<file path="src/rtl/joint_stepper_timed.sv">
// Step/direction pulse generator for one joint: signed period command in, STP/DIR out,
// signed step-count feedback. STP high time is fixed and DIR is held stable ahead of a step.
//
// state   | meaning
// IDLE    | stopped, STP low, period counter cleared
// RUN     | counting the step period, fires STP when the period elapses
// PULSE   | STP held high for PULSE_LEN cycles, never cut short
// DIRWAIT | DIR just toggled, waiting DIR_SETUP cycles before stepping resumes
module joint_stepper_timed #(
    parameter int WIDTH     = 32,
    parameter int PULSE_LEN = 16,
    parameter int DIR_SETUP = 32
) (
    input  logic                    clk,
    input  logic                    rst_n,
    input  logic                    jointEnable,
    input  logic signed [WIDTH-1:0] jointFreqCmd,
    output logic signed [WIDTH-1:0] jointFeedback,
    output logic                    DIR,
    output logic                    STP
);

    localparam int PW = $clog2(PULSE_LEN + 1);
    localparam logic [WIDTH-1:0] MIN_PERIOD = WIDTH'(2 * PULSE_LEN);
    localparam logic [WIDTH-1:0] SETUP_TC   = WIDTH'(DIR_SETUP - 1);
    localparam logic [PW-1:0]    PULSE_TC   = PW'(PULSE_LEN - 1);

    typedef enum logic [1:0] {
        IDLE    = 2'd0,
        RUN     = 2'd1,
        PULSE   = 2'd2,
        DIRWAIT = 2'd3
    } state_t;

    state_t                  state_q, state_d;
    logic [WIDTH-1:0]        cnt_q, cnt_d;
    logic [PW-1:0]           pcnt_q, pcnt_d;
    logic                    stp_q, stp_d;
    logic                    dir_q, dir_d;
    logic signed [WIDTH-1:0] fb_q, fb_d;

    logic                    req_dir;
    logic                    go;
    logic [WIDTH-1:0]        cmd_abs;
    logic [WIDTH-1:0]        eff_period;
    logic [WIDTH-1:0]        period_tc;
    logic                    step_due;

    // Negating the most negative command wraps to 2^(WIDTH-1), which is the
    // correct magnitude once the result is read as unsigned.
    assign req_dir    = !jointFreqCmd[WIDTH-1] && (jointFreqCmd != '0);
    assign cmd_abs    = jointFreqCmd[WIDTH-1] ? $unsigned(-jointFreqCmd) : $unsigned(jointFreqCmd);
    assign eff_period = (cmd_abs > MIN_PERIOD) ? cmd_abs : MIN_PERIOD;
    assign period_tc  = eff_period - WIDTH'(1);
    assign step_due   = (cnt_q >= period_tc);
    assign go         = jointEnable && (jointFreqCmd != '0);

    always_ff @(posedge clk or negedge rst_n) begin
        if (!rst_n) begin
            state_q <= IDLE;
            cnt_q   <= '0;
            pcnt_q  <= '0;
            stp_q   <= 1'b0;
            dir_q   <= 1'b0;
            fb_q    <= '0;
        end else begin
            state_q <= state_d;
            cnt_q   <= cnt_d;
            pcnt_q  <= pcnt_d;
            stp_q   <= stp_d;
            dir_q   <= dir_d;
            fb_q    <= fb_d;
        end
    end

    always_comb begin
        state_d = state_q;
        cnt_d   = cnt_q + WIDTH'(1);
        pcnt_d  = pcnt_q;
        stp_d   = stp_q;
        dir_d   = dir_q;
        fb_d    = fb_q;

        case (state_q)
            IDLE: begin
                stp_d = 1'b0;
                cnt_d = '0;
                if (go) begin
                    if (req_dir == dir_q) begin
                        state_d = RUN;
                    end else begin
                        dir_d   = ~dir_q;
                        state_d = DIRWAIT;
                    end
                end
            end

            RUN: begin
                if (!go) begin
                    state_d = IDLE;
                    cnt_d   = '0;
                end else if (req_dir != dir_q) begin
                    dir_d   = ~dir_q;
                    cnt_d   = '0;
                    state_d = DIRWAIT;
                end else if (step_due) begin
                    stp_d   = 1'b1;
                    cnt_d   = '0;
                    pcnt_d  = '0;
                    fb_d    = dir_q ? (fb_q + WIDTH'(1)) : (fb_q - WIDTH'(1));
                    state_d = PULSE;
                end
            end

            // cnt keeps running through the pulse so the period is rising-to-rising.
            PULSE: begin
                pcnt_d = pcnt_q + PW'(1);
                if (pcnt_q == PULSE_TC) begin
                    stp_d   = 1'b0;
                    state_d = RUN;
                end
            end

            DIRWAIT: begin
                stp_d = 1'b0;
                if (!go) begin
                    state_d = IDLE;
                    cnt_d   = '0;
                end else if (req_dir != dir_q) begin
                    dir_d = ~dir_q;
                    cnt_d = '0;
                end else if (cnt_q == SETUP_TC) begin
                    cnt_d   = '0;
                    state_d = RUN;
                end
            end

            default: begin
                state_d = IDLE;
                cnt_d   = '0;
                stp_d   = 1'b0;
            end
        endcase
    end

    assign STP           = stp_q;
    assign DIR           = dir_q;
    assign jointFeedback = fb_q;

endmodule

</file>
<file path="config.mk">
export PLATFORM = ihp-sg13g2
export DESIGN_NAME = joint_stepper_timed
export DESIGN_NICKNAME = d
export VERILOG_FILES = /design/src/rtl/joint_stepper_timed.sv
export SDC_FILE = /design/constraint.sdc
export NUM_CORES = 1
export LEC_CHECK = 0
export BUFFER_PORTS_ARGS = -buffer_cell sg13g2_buf_2
export CAP_MARGIN = 20
export CORE_UTILIZATION = 50
export CTS_CLUSTER_DIAMETER = 200
export DETAILED_ROUTE_END_ITERATION = 8
export PLACE_DENSITY = 0.72
export SLEW_MARGIN = 20
export SYNTH_ARGS = -nofsm -noshare
export SYNTH_HDL_FRONTEND = slang
export SYNTH_SLANG_ARGS = --single-unit
</file>
<file path="constraint.sdc">
create_clock -name clk -period 3.14 [get_ports clk]
set_input_delay 0.785 -clock clk [delete_from_list [all_inputs] [get_ports clk]]
set_output_delay 0.785 -clock clk [all_outputs]
set_load 0.1 [all_outputs]
</file>
==> results of run 1 <==
worst max path at each step:
stage	start	to	slack (ns)	cells after the start
2_1_floorplan	jointFreqCmd[16]	cnt_q[0]$_DFF_PN0_	-0.09	20
3_3_place_gp	jointFreqCmd[3]	cnt_q[29]$_DFF_PN0_	-0.43	19
3_5_place_dp	jointFreqCmd[3]	cnt_q[23]$_DFF_PN0_	-0.51	19
4_1_cts	jointFreqCmd[1]	cnt_q[13]$_DFF_PN0_	-0.04	21
5_1_grt	jointFreqCmd[0]	jointFeedback[0]$_DFFE_PN0P_	-0.32	23
6_report	jointFreqCmd[0]	cnt_q[21]$_DFF_PN0_	-0.13	20
area by class of cell:
cell class	count	area, sq um
Fill cell	1310	9081
Multi-Input combinational cell	745	8310
Sequential cell	73	3576
Timing Repair Buffer	326	3420
Clock buffer	17	749.3
Inverter	37	201.4
Clock inverter	7	38.10
metrics by stage:
stage	worst slack (ns)	cell area, sq um	util, %	hold slack [ns]	std cells
floorplan	-0.08810	13120	-	0.2920	970
global route	-0.3153	16300	64.21	0.2933	1205
detailed placement	-0.5079	14690	57.88	0.2720	1159
CTS	-0.04403	15860	62.51	0.2790	1199
global placement	-0.4347	14690	57.88	0.2674	1159
finish	-0.1297	16300	64.21	0.2739	1205
layer usage:
| metal | vias up | wire [microns] | part of all wire [%] | track usage (%) |
|---|---|---|---|---|
| Metal5 | - | 12 | 0.041 | 0 |
| Metal4 | 4 | 1285 | 4.4 | 0.2550 |
| Metal3 | 245 | 12800 | 44 | 16.01 |
| Metal2 | 3461 | 15310 | 52 | 25.22 |
| Metal1 | 3952 | - | - | - |
layout by cell type, fill, tap and decap left out, types with 10 or more instances in the layout:
cell and instances:
a21oi_1 54, nor2_1 61, nand4_1 27, xor2_1 44, nand2b_1 13, a22oi_1 15
buf_16 28, or4_1 10, nand3_1 36, buf_1 195, inv_1 44, or2_1 20
nor4_1 19, a21o_1 15, xnor2_1 64, a221oi_1 41, and4_1 12, nor3_2 14
buf_2 89, nor4_2 29, buf_8 25, nand2_1 70, mux2_1 12, and2_1 26
dfrbpq_1 73, o21ai_1 79, nor3_1 44
cells by family after synthesis:
family,count (synthesis),synth area share [%]
AO/OA/AOI/OAI,209,17.14
XOR/XNOR,108,12.19
buffers and inverters,152,9.931
flip-flops,73,27.80
multiplexers,12,1.693
AND/OR/NAND/NOR,416,31.25
cells in the mapped netlist:
library cell	count
o21ai_1	79
buf_1	77
dfrbpq_1	73
nand2_1	73
xnor2_1	64
nor2_1	61
a21oi_1	58
nor3_1	56
xor2_1	44
a221oi_1	41
inv_1	37
nand3_1	36
nor4_1	35
nand4_1	27
and2_1	26
buf_4	21
or2_1	20
a21o_1	16
a22oi_1	15
nand2b_1	14
buf_2	13
nor4_2	13
and4_1	12
mux2_1	12
or4_1	10
nor2b_1	9
or3_1	9
and3_1	6
nand3b_1	5
buf_8	4
nor2_2	2
nor3_2	2
power breakdown:
part / internal [mW] / switching (mW)
Combinational: 0.436 / 0.646
Sequential: 1.36 / 0.0754
Clock: 0.768 / 0.319
Total: 2.57 / 1.04
worst max-delay path, stage by stage:
cell	delay, ns
buf_16	0.06
nor4_2	0.15
buf_2	0.13
nand4_1	0.14
o21ai_1	0.22
buf_1	0.13
nand2_2	0.05
a221oi_1	0.19
buf_2	0.16
a22oi_1	0.08
xnor2_1	0.15
or2_1	0.13
a221oi_1	0.14
o21ai_1	0.09
a221oi_1	0.21
buf_8	0.13
o21ai_1	0.10
buf_8	0.12
buf_8	0.08
a221oi_1	0.16
state kept, by name (all words and copies together), names as in the netlist:
signal / flops
cnt_q: 32
state_q: 2
jointFeedback: 32
STP: 1
DIR: 1
pcnt_q: 5
timing repair:
action | 4_1_cts | 5_1_grt
resized for setup | 23 | 42
setup endpoints to repair | 69 | 71
hold buffers | 0 | 0
pin swaps | 35 | 54
setup buffers | 16 | 8
==> summary.md, run 1 <==
| Metric | Value |
|---|---|
| Status | `finished with violations` |
| Failing checks | `fanout limit, setup timing` |
| Post-synth top area cell | `dfrbpq_1` |
| Post-DP HPWL | `22540 microns` |
| Tap cells | `0` |
| Hold endpoint | `jointFeedback[31]$_DFFE_PN0P_` |
| Fmax | `between 300 and 400 MHz` |
| WP data required | `3.28 ns` |
| Clock sinks | `73` |
| Worst IR drop on VDD | `4.737 mV` |
| CTS tree | `done` |
| RR Startpoint | `cnt_q[1]$_DFF_PN0_` |
| Minimum clock period | `~3.3 ns` |
| Yosys warns | `1` |
| # nets final | `1235` |
| Cells after Synth | `slightly below 1000` |
| Final Hold Viols | `0` |
| Global-route wire length before repair | `around 47000 microns` |
| Worst r2r path cells | `13` |
| Post-synth top area share | `27.80%` |
| Total die area | `~38000 sq um` |
| Post-DR vias/cell | `6.359` |
| TritonCTS Buffers | `17` |
| Largest net degree at the start of global routing | `17` |
| Wire per inst | `roughly 24 microns` |
| Reg2reg setup slack | `0.37 ns` |
| Effective utilization at floorplan | `50.69%` |
| Syn_nets | `1005` |
| P&R area growth vs syn | `26.69%` |
| Max_slew headroom | `85.47%` |
| CP startpoint kind | `input pin` |
| Mapped Avg Cell Area | `13.26 sq um` |
| Fin crit share | `104.1%` |
| Final ANT Viol Nets | `0` |
| Slew Viols, Final | `0` |
| Worst Tran Pin Value | `0.3643 ns` |
| Share of layout cells above drive strength 1 | `16.76%` |
| Residual DRC | `0` |
| Vias in the first global route | `7761` |
| Critical Path AT | `3.41 ns` |
| PwrDens | `221.5 nW/um^2` |
| Static Leak | `just under 700 nW` |
| # port buffers | `68` |
| Clock-pin slew on the worst setup and hold paths | `roughly 0.03 ns` |
| Hold WC Path Type | `flop to flop` |
| Clock Skew | `a little over 0.006 ns` |
| Initial antenna violation count | `0` |
| Total track usage | `10.11%` |
| Synth area leaders | `dfrbpq_1 28%, xnor2_1 7.2%, o21ai_1 5.6%` |
| DR pass1 iterations | `5` |
| Die W | `195.4 microns` |
| Post-synthesis sequential area ratio | `27.80%` |
| Power Total | `about 3.6 mW` |
| # IOs | `69` |
| Worst R2R End | `cnt_q[28]$_DFF_PN0_` |
| Synth cell types | `32` |
| RSZ-0062 raised after global routing | `true` |
| Hold Startpoint | `jointFeedback[31]$_DFFE_PN0P_` |
| Seq cells post-synth | `73` |
| Final GP Congestion | `0.5255` |
| Iter 0 DRT Violations | `562` |
| Crit path capture type | `flop` |
| Total grt overflow | `0` |
| Core area | `25380 sq um` |
| WHS Path Cells | `1` |
| Via count | `7662` |
| Clk Latency, worst-skew pair | `roughly 0.30 ns` |
| Setup tns final | `-3.924 ns` |
| Max-cap violations | `0` |
| Die Ht | `195.4 microns` |
| Final setup violating endpoints | `62` |
| Rows | `42` |
| H-tree lvl count | `4` |
| Post-Syn Area | `roughly 13000 sq um` |
| Post-route setup slack | `-0.1297 ns` |
| Max-fanout violation count | `1` |
| Worst Setup Path Type | `input pin to flop` |
| Routed WL | `29410 microns` |
| Root buffer cell | `buf_8` |
| Clock Tree Buf Depth | `2` |
| Worst-path fanout max | `5` |
| Antenna cell count | `0` |
Power figures use the tool's default switching activity.
==> run 2: changes to the inputs <==
Settings changed: CTS_BUF_LIST set to sg13g2_buf_8.
==> summary.md, run 2 (synthesis gave the netlist of run 1 again) <==
| Metric | Value |
|---|---|
| Die W | `195.4 microns` |
| Max-cap violations | `0` |
| Filler cells | `about 1300` |
| Worst R2R End | `cnt_q[28]$_DFF_PN0_` |
| Net Sw Frac | `30.97%` |
| PwrDens | `199.2 nW/um^2` |
| Switching power total | `1.007 mW` |
| Rows | `42` |
| Worst IR drop on VDD | `2.959 mV` |
| Buf+Inv Stages, Crit Path | `7` |
| Max_slew headroom | `a little over four fifths` |
| Stages on worst setup path | `20` |
| Reg2reg setup slack | `between 0.3 and 0.4 ns` |
| Vias in the first global route | `7838` |
| Final Hold Viols | `0` |
| CTS tree | `done` |
| Critical Path Sink | `cnt_q[13]$_DFF_PN0_` |
| Tap cells | `0` |
| Total grt overflow | `0` |
| Clock-pin slew on the worst setup and hold paths | `~0.03 ns` |
| Fin crit share | `108.4%` |
| Sequential Area | `approximately 3600 sq um` |
| TritonCTS Buffers | `17` |
| Global-route wire length before repair | `approximately 48000 microns` |
| Final GP Congestion | `0.5255` |
| Worst r2r path cells | `13` |
| Worst setup startpoint | `jointFreqCmd[6]` |
| P&R area growth vs syn | `26.92%` |
| Delay-heaviest family, CP | `compound AO/OA/AOI/OAI gates` |
| Reg power frac | `44.4%` |
| Residual DRC | `0` |
| Post-DP HPWL | `22540 microns` |
| Final ANT Viol Nets | `0` |
| Total die area | `38180 sq um` |
| Final Cell Area | `16320 sq um` |
| DR pass1 iterations | `4` |
| Max-fanout violation count | `1` |
| Slew Viols, Final | `0` |
| Antenna cell count | `0` |
| Worst Tran Pin Value | `between 0.3 and 0.4 ns` |
| Post-DR vias/cell | `6.460` |
| Slowest stage delay, CP | `0.21 ns` |
| Total track usage | `10.28%` |
| Critical-path top delay cell | `mux2_1` |
| Root buffer cell | `buf_8` |
| Worst Setup Path Type | `input pin to flop` |
| Clock Skew | `0.004211 ns` |
| Static Leak | `approximately 670 nW` |
| Placed cell area | `14690 sq um` |
| Commonest cells after routing, fill and taps aside | `198 x buf_1, 94 x buf_2, 79 x o21ai_1` |
| # port buffers | `68` |
| Most common cell after layout, fill and taps aside | `buf_1` |
| Crit path capture type | `flop` |
| Final setup violating endpoints | `71` |
| Post-place setup slack | `-0.5079 ns` |
| Clock Tree Buf Depth | `2` |
| Initial antenna violation count | `0` |
| Status | `finished with violations` |
| Failing checks | `fanout limit, setup timing` |
| Clock power share | `20.1%` |
| Post-route setup slack | `-0.2631 ns` |
| Area taken by multi-input logic gates | `8319 sq um` |
| Share of layout cells above drive strength 1 | `between 15 and 20%` |
| Clk Latency, worst-skew pair | `0.23 ns` |
| Minimum clock period | `3.403 ns` |
| Worst-path fanout max | `5` |
| WP data required | `3.22 ns` |
| Routed WL | `30320 microns` |
| RR Startpoint | `cnt_q[1]$_DFF_PN0_` |
| Crit path cell chain | `buf_8 -> nor3_2 -> buf_1 -> nand4_1 -> o21ai_1 -> mux2_1 -> o21ai_1 -> buf_2 -> nor4_2 -> buf_2 -> a221oi_1 -> nand4_1 -> o21ai_1 -> nor4_2 -> a221oi_1 -> buf_8 -> o21ai_1 -> buf_8 -> buf_16 -> a221oi_1` |
| Power Total | `3.251 mW` |
| Internal Power | `about 2.2 mW` |
| Hold WC Path Type | `flop to flop` |
| RSZ-0062 raised after global routing | `true` |
| Core area | `25380 sq um` |
| # IOs | `69` |
| Gate power share | `35.5%` |
| Largest net degree at the start of global routing | `17` |
| Via count | `7901` |
| H-tree lvl count | `4` |
| Iter 0 DRT Violations | `521` |
| CP most frequent cell | `o21ai_1` |
| CP startpoint kind | `input pin` |
| Wire per inst | `24.79 microns` |
| Fmax | `roughly 300 MHz` |
| # nets final | `approximately 1300` |
| Effective utilization at floorplan | `50.69%` |
| Critical Path AT | `3.48 ns` |
| Clock sinks | `73` |
| Die Ht | `195.4 microns` |
==> run 2: power groups by stage <==
stage	Sequential, mW	Combinational (mW)	Clock, mW
3_3_place_gp	1.45	0.934	0
5_1_grt	1.45	1.24	0.699
2_1_floorplan	1.51	0.621	0
4_1_cts	1.44	1.08	0.664
3_5_place_dp	1.45	0.951	0
6_report	1.44	1.15	0.655
==> run 2: final cells by class <==
class | instances | share of cell area, %
multi-input combinational | 745 | 50.96
inverter | 37 | 1.234
clock buffer | 17 | 2.456
clock inverter | 7 | 0.2334
timing repair buffer | 344 | 23.21
sequential | 73 | 21.91
==> run 2: repair_timing <==
item                                    CTS  global route
gates resized for setup                  56            36
pin swaps                                50            42
endpoints found under the setup margin   70            71
setup buffers                            26            21
hold buffers                              0             0
==> run 2: metal layers <==
layer	track usage, %	vias up	routed length, microns
Metal1	-	3996	-
Metal3	16.10	292	13170
Metal4	0.2434	0	1591
Metal2	25.87	3613	15560
Metal5	0	-	0
==> run 2: through the flow <==
step / TNS (ns) / instances / utilization (%) / hold WS, ns
2_1_floorplan: -4.457 / 970 / - / 0.2920
3_3_place_gp: -24.70 / 1159 / 57.88 / 0.2674
3_5_place_dp: -29.73 / 1159 / 57.88 / 0.2720
4_1_cts: -4.667 / 1206 / 62.46 / 0.2792
5_1_grt: -25.06 / 1223 / 64.33 / 0.2937
6_report: -13.54 / 1223 / 64.33 / 0.2740
==> run 2: worst register-to-register path, stage by stage (launching register included) <==
cell,delay (ns)
dfrbpq_1,0.27
and4_1,0.26
nand4_1,0.20
nor4_2,0.30
nand4_1,0.23
nor2_1,0.16
and3_1,0.21
and4_1,0.20
and2_1,0.12
nand2_1,0.12
nor3_1,0.22
nand3_1,0.15
xnor2_1,0.12
a221oi_1,0.08
==> run 2: worst min path at each step <==
stage / start / slack, ns / cells past startpoint / endpoint
after CTS: jointFeedback[31]$_DFFE_PN0P_ / 0.28 / 1 / jointFeedback[31]$_DFFE_PN0P_
after global placement: jointFeedback[31]$_DFFE_PN0P_ / 0.27 / 1 / jointFeedback[31]$_DFFE_PN0P_
after global routing: jointFeedback[31]$_DFFE_PN0P_ / 0.29 / 1 / jointFeedback[31]$_DFFE_PN0P_
final: jointFeedback[31]$_DFFE_PN0P_ / 0.27 / 1 / jointFeedback[31]$_DFFE_PN0P_
after floorplan: pcnt_q[3]$_DFFE_PN0P_ / 0.29 / 2 / pcnt_q[3]$_DFFE_PN0P_
after detailed placement: jointFeedback[31]$_DFFE_PN0P_ / 0.27 / 1 / jointFeedback[31]$_DFFE_PN0P_
==> run 3: changes to the inputs <==
Settings changed: BUFFER_PORTS_ARGS -buffer_cell sg13g2_buf_2 to unset, DONT_BUFFER_PORTS set to 1, GPL_TIMING_DRIVEN set to 0, PLACE_DENSITY 0.72 to 0.68.
==> summary.md, run 3 (synthesis gave the netlist of run 1 again) <==
| Metric | Value |
|---|---|
| Status | `finished with violations` |
| Failing checks | `fanout limit, setup timing` |
| Residual DRC | `0` |
| Clock sinks | `73` |
| Max_slew headroom | `78.64%` |
| Critical-path top delay cell | `a221oi_1` |
| WP data required | `3.22 ns` |
| Max-cap violations | `0` |
| Die W | `195.4 microns` |
| Worst Setup Path Type | `input pin to flop` |
| Clock Tree Buf Depth | `2` |
| Antenna cell count | `0` |
| Total die area | `38180 sq um` |
| Fin crit share | `116.2%` |
| Clock-pin slew on the worst setup and hold paths | `0.03 ns` |
| Hold WC Path Type | `flop to flop` |
| TritonCTS Buffers | `17` |
| Critical Path AT | `3.72 ns` |
| Wire per inst | `29.00 microns` |
| Final setup violating endpoints | `71` |
| Hold_buf cts | `0` |
| Worst hold margin | `0.3236 ns` |
| Post-DP HPWL | `23670 microns` |
| Crit path cell chain | `buf_16 -> nor4_2 -> buf_2 -> nand4_1 -> buf_2 -> nor4_2 -> buf_2 -> a21oi_2 -> a221oi_1 -> buf_2 -> buf_8 -> a22oi_1 -> xnor2_1 -> or2_1 -> a221oi_1 -> o21ai_1 -> a221oi_1 -> buf_4 -> buf_16 -> o21ai_1 -> buf_4 -> buf_8 -> buf_16 -> a221oi_1` |
| Commonest cells after routing, fill and taps aside | `155 x buf_1, 79 x o21ai_1, 73 x dfrbpq_1` |
| Routed WL | `about 32000 microns` |
| Fmax | `around 270 MHz` |
| Initial antenna violation count | `0` |
| Worst-path fanout max | `8` |
| Tap cells | `0` |
| Crit path capture type | `flop` |
| Root buffer cell | `buf_8` |
| H-tree lvl count | `4` |
| Iter 0 DRT Violations | `552` |
| Rows | `42` |
| Die Ht | `195.4 microns` |
| PwrDens | `~210 nW/um^2` |
| # nets final | `1145` |
| Effective utilization at floorplan | `50.69%` |
| Vias in the first global route | `7490` |
| Util after Layout | `about three fifths` |
| Slew Viols, Final | `0` |
| CTS tree | `done` |
| Clk Latency, worst-skew pair | `roughly 0.23 ns` |
| Worst Tran Pin Value | `0.5356 ns` |
| Placed cell area | `13440 sq um` |
| Minimum clock period | `3.648 ns` |
| # IOs | `69` |
| Static Leak | `713.1 nW` |
| Most common cell after layout, fill and taps aside | `buf_1` |
| Final ANT Viol Nets | `0` |
| Via count | `7521` |
| Final Cell Area | `roughly 15000 sq um` |
| Global-route wire length before repair | `49980 microns` |
| Slowest stage delay, CP | `0.24 ns` |
| Post-DR vias/cell | `a little under 7` |
| Clock Skew | `0.004387 ns` |
| CP startpoint kind | `input pin` |
| Worst IR drop on VDD | `4.941 mV` |
| Final Hold Viols | `0` |
| P&R area growth vs syn | `20.04%` |
| Post-route setup slack | `-0.5076 ns` |
| Total track usage | `11.09%` |
| Max-fanout violation count | `1` |
| # port buffers | `0` |
| Filler cells | `1371` |
| Core area | `25380 sq um` |
| Largest net degree at the start of global routing | `74` |
| Final GP Congestion | `0.5074` |
| RSZ-0062 raised after global routing | `true` |
| Share of layout cells above drive strength 1 | `14.17%` |
| Total grt overflow | `0` |
| Post-place setup slack | `-1.598 ns` |
| DR pass1 iterations | `4` |
-- run 3: cell type report --
cell class / instances / area (sq um) / share of cell area [%]
clock buffer: 17 / 401.0 / 2.597
clock inverter: 7 / 38.10 / 0.2468
sequential: 73 / 3576 / 23.16
multi-input combinational: 745 / 8350 / 54.08
timing repair buffer: 124 / 1548 / 10.02
buffer: 112 / 1326 / 8.590
inverter: 37 / 201.4 / 1.304
-- run 3: layer usage --
layer | wire, microns | share of wire (%) | GRT usage, % | vias up
Metal1 | - | - | - | 3777
Metal2 | 15490 | 48 | 25.41 | 3515
Metal3 | 15640 | 48 | 19.34 | 223
Metal4 | 1163 | 3.6 | 0.1970 | 6
Metal5 | 47 | 0.15 | 0 | -
-- run 3: final timing paths --
check | to | cells after the start | slack, ns | startpoint
setup / recovery | cnt_q[11]$_DFF_PN0_ | 24 | -0.51 | jointFreqCmd[0]
hold / removal | pcnt_q[4]$_DFFE_PN0P_ | 2 | 0.32 | pcnt_q[4]$_DFFE_PN0P_
setup reg to reg | jointFeedback[22]$_DFFE_PN0P_ | 14 | 0.19 | jointFeedback[0]$_DFFE_PN0P_
hold reg to reg | pcnt_q[4]$_DFFE_PN0P_ | 2 | 0.32 | pcnt_q[4]$_DFFE_PN0P_
max in group asynchronous | cnt_q[17]$_DFF_PN0_ | 0 | 2.43 | rst_n
min in group asynchronous | jointFeedback[31]$_DFFE_PN0P_ | 0 | 0.67 | rst_n
-- run 3: critical path, delay by kind of cell --
family          cells  cell delay [ns]
compound gates      8             0.98
xor+xnor            1             0.15
buf+inv            11             1.17
simple gates        4             0.62
-- run 3: power by group --
part | switching, mW | internal (mW)
registers | 0.148 | 1.36
clock network | 0.268 | 0.400
logic | 0.610 | 0.426
total | 1.03 | 2.19
-- run 3: stage by stage --
step | cells | TNS, ns | total power, mW
6_report | 1115 | -29.83 | 3.217
5_1_grt | 1115 | -38.61 | 3.358
4_1_cts | 1086 | -20.98 | 3.153
3_5_place_dp | 1014 | -106.23 | 2.396
3_3_place_gp | 970 | -58.86 | 2.320
2_1_floorplan | 970 | -4.457 | 2.130
-- run 3: repair_timing --
action / 4_1_cts / 5_1_grt
endpoints found under the setup margin: 72 / 72
setup buffers: 51 / 31
resized for setup: 87 / 34
pin swaps: 36 / 62
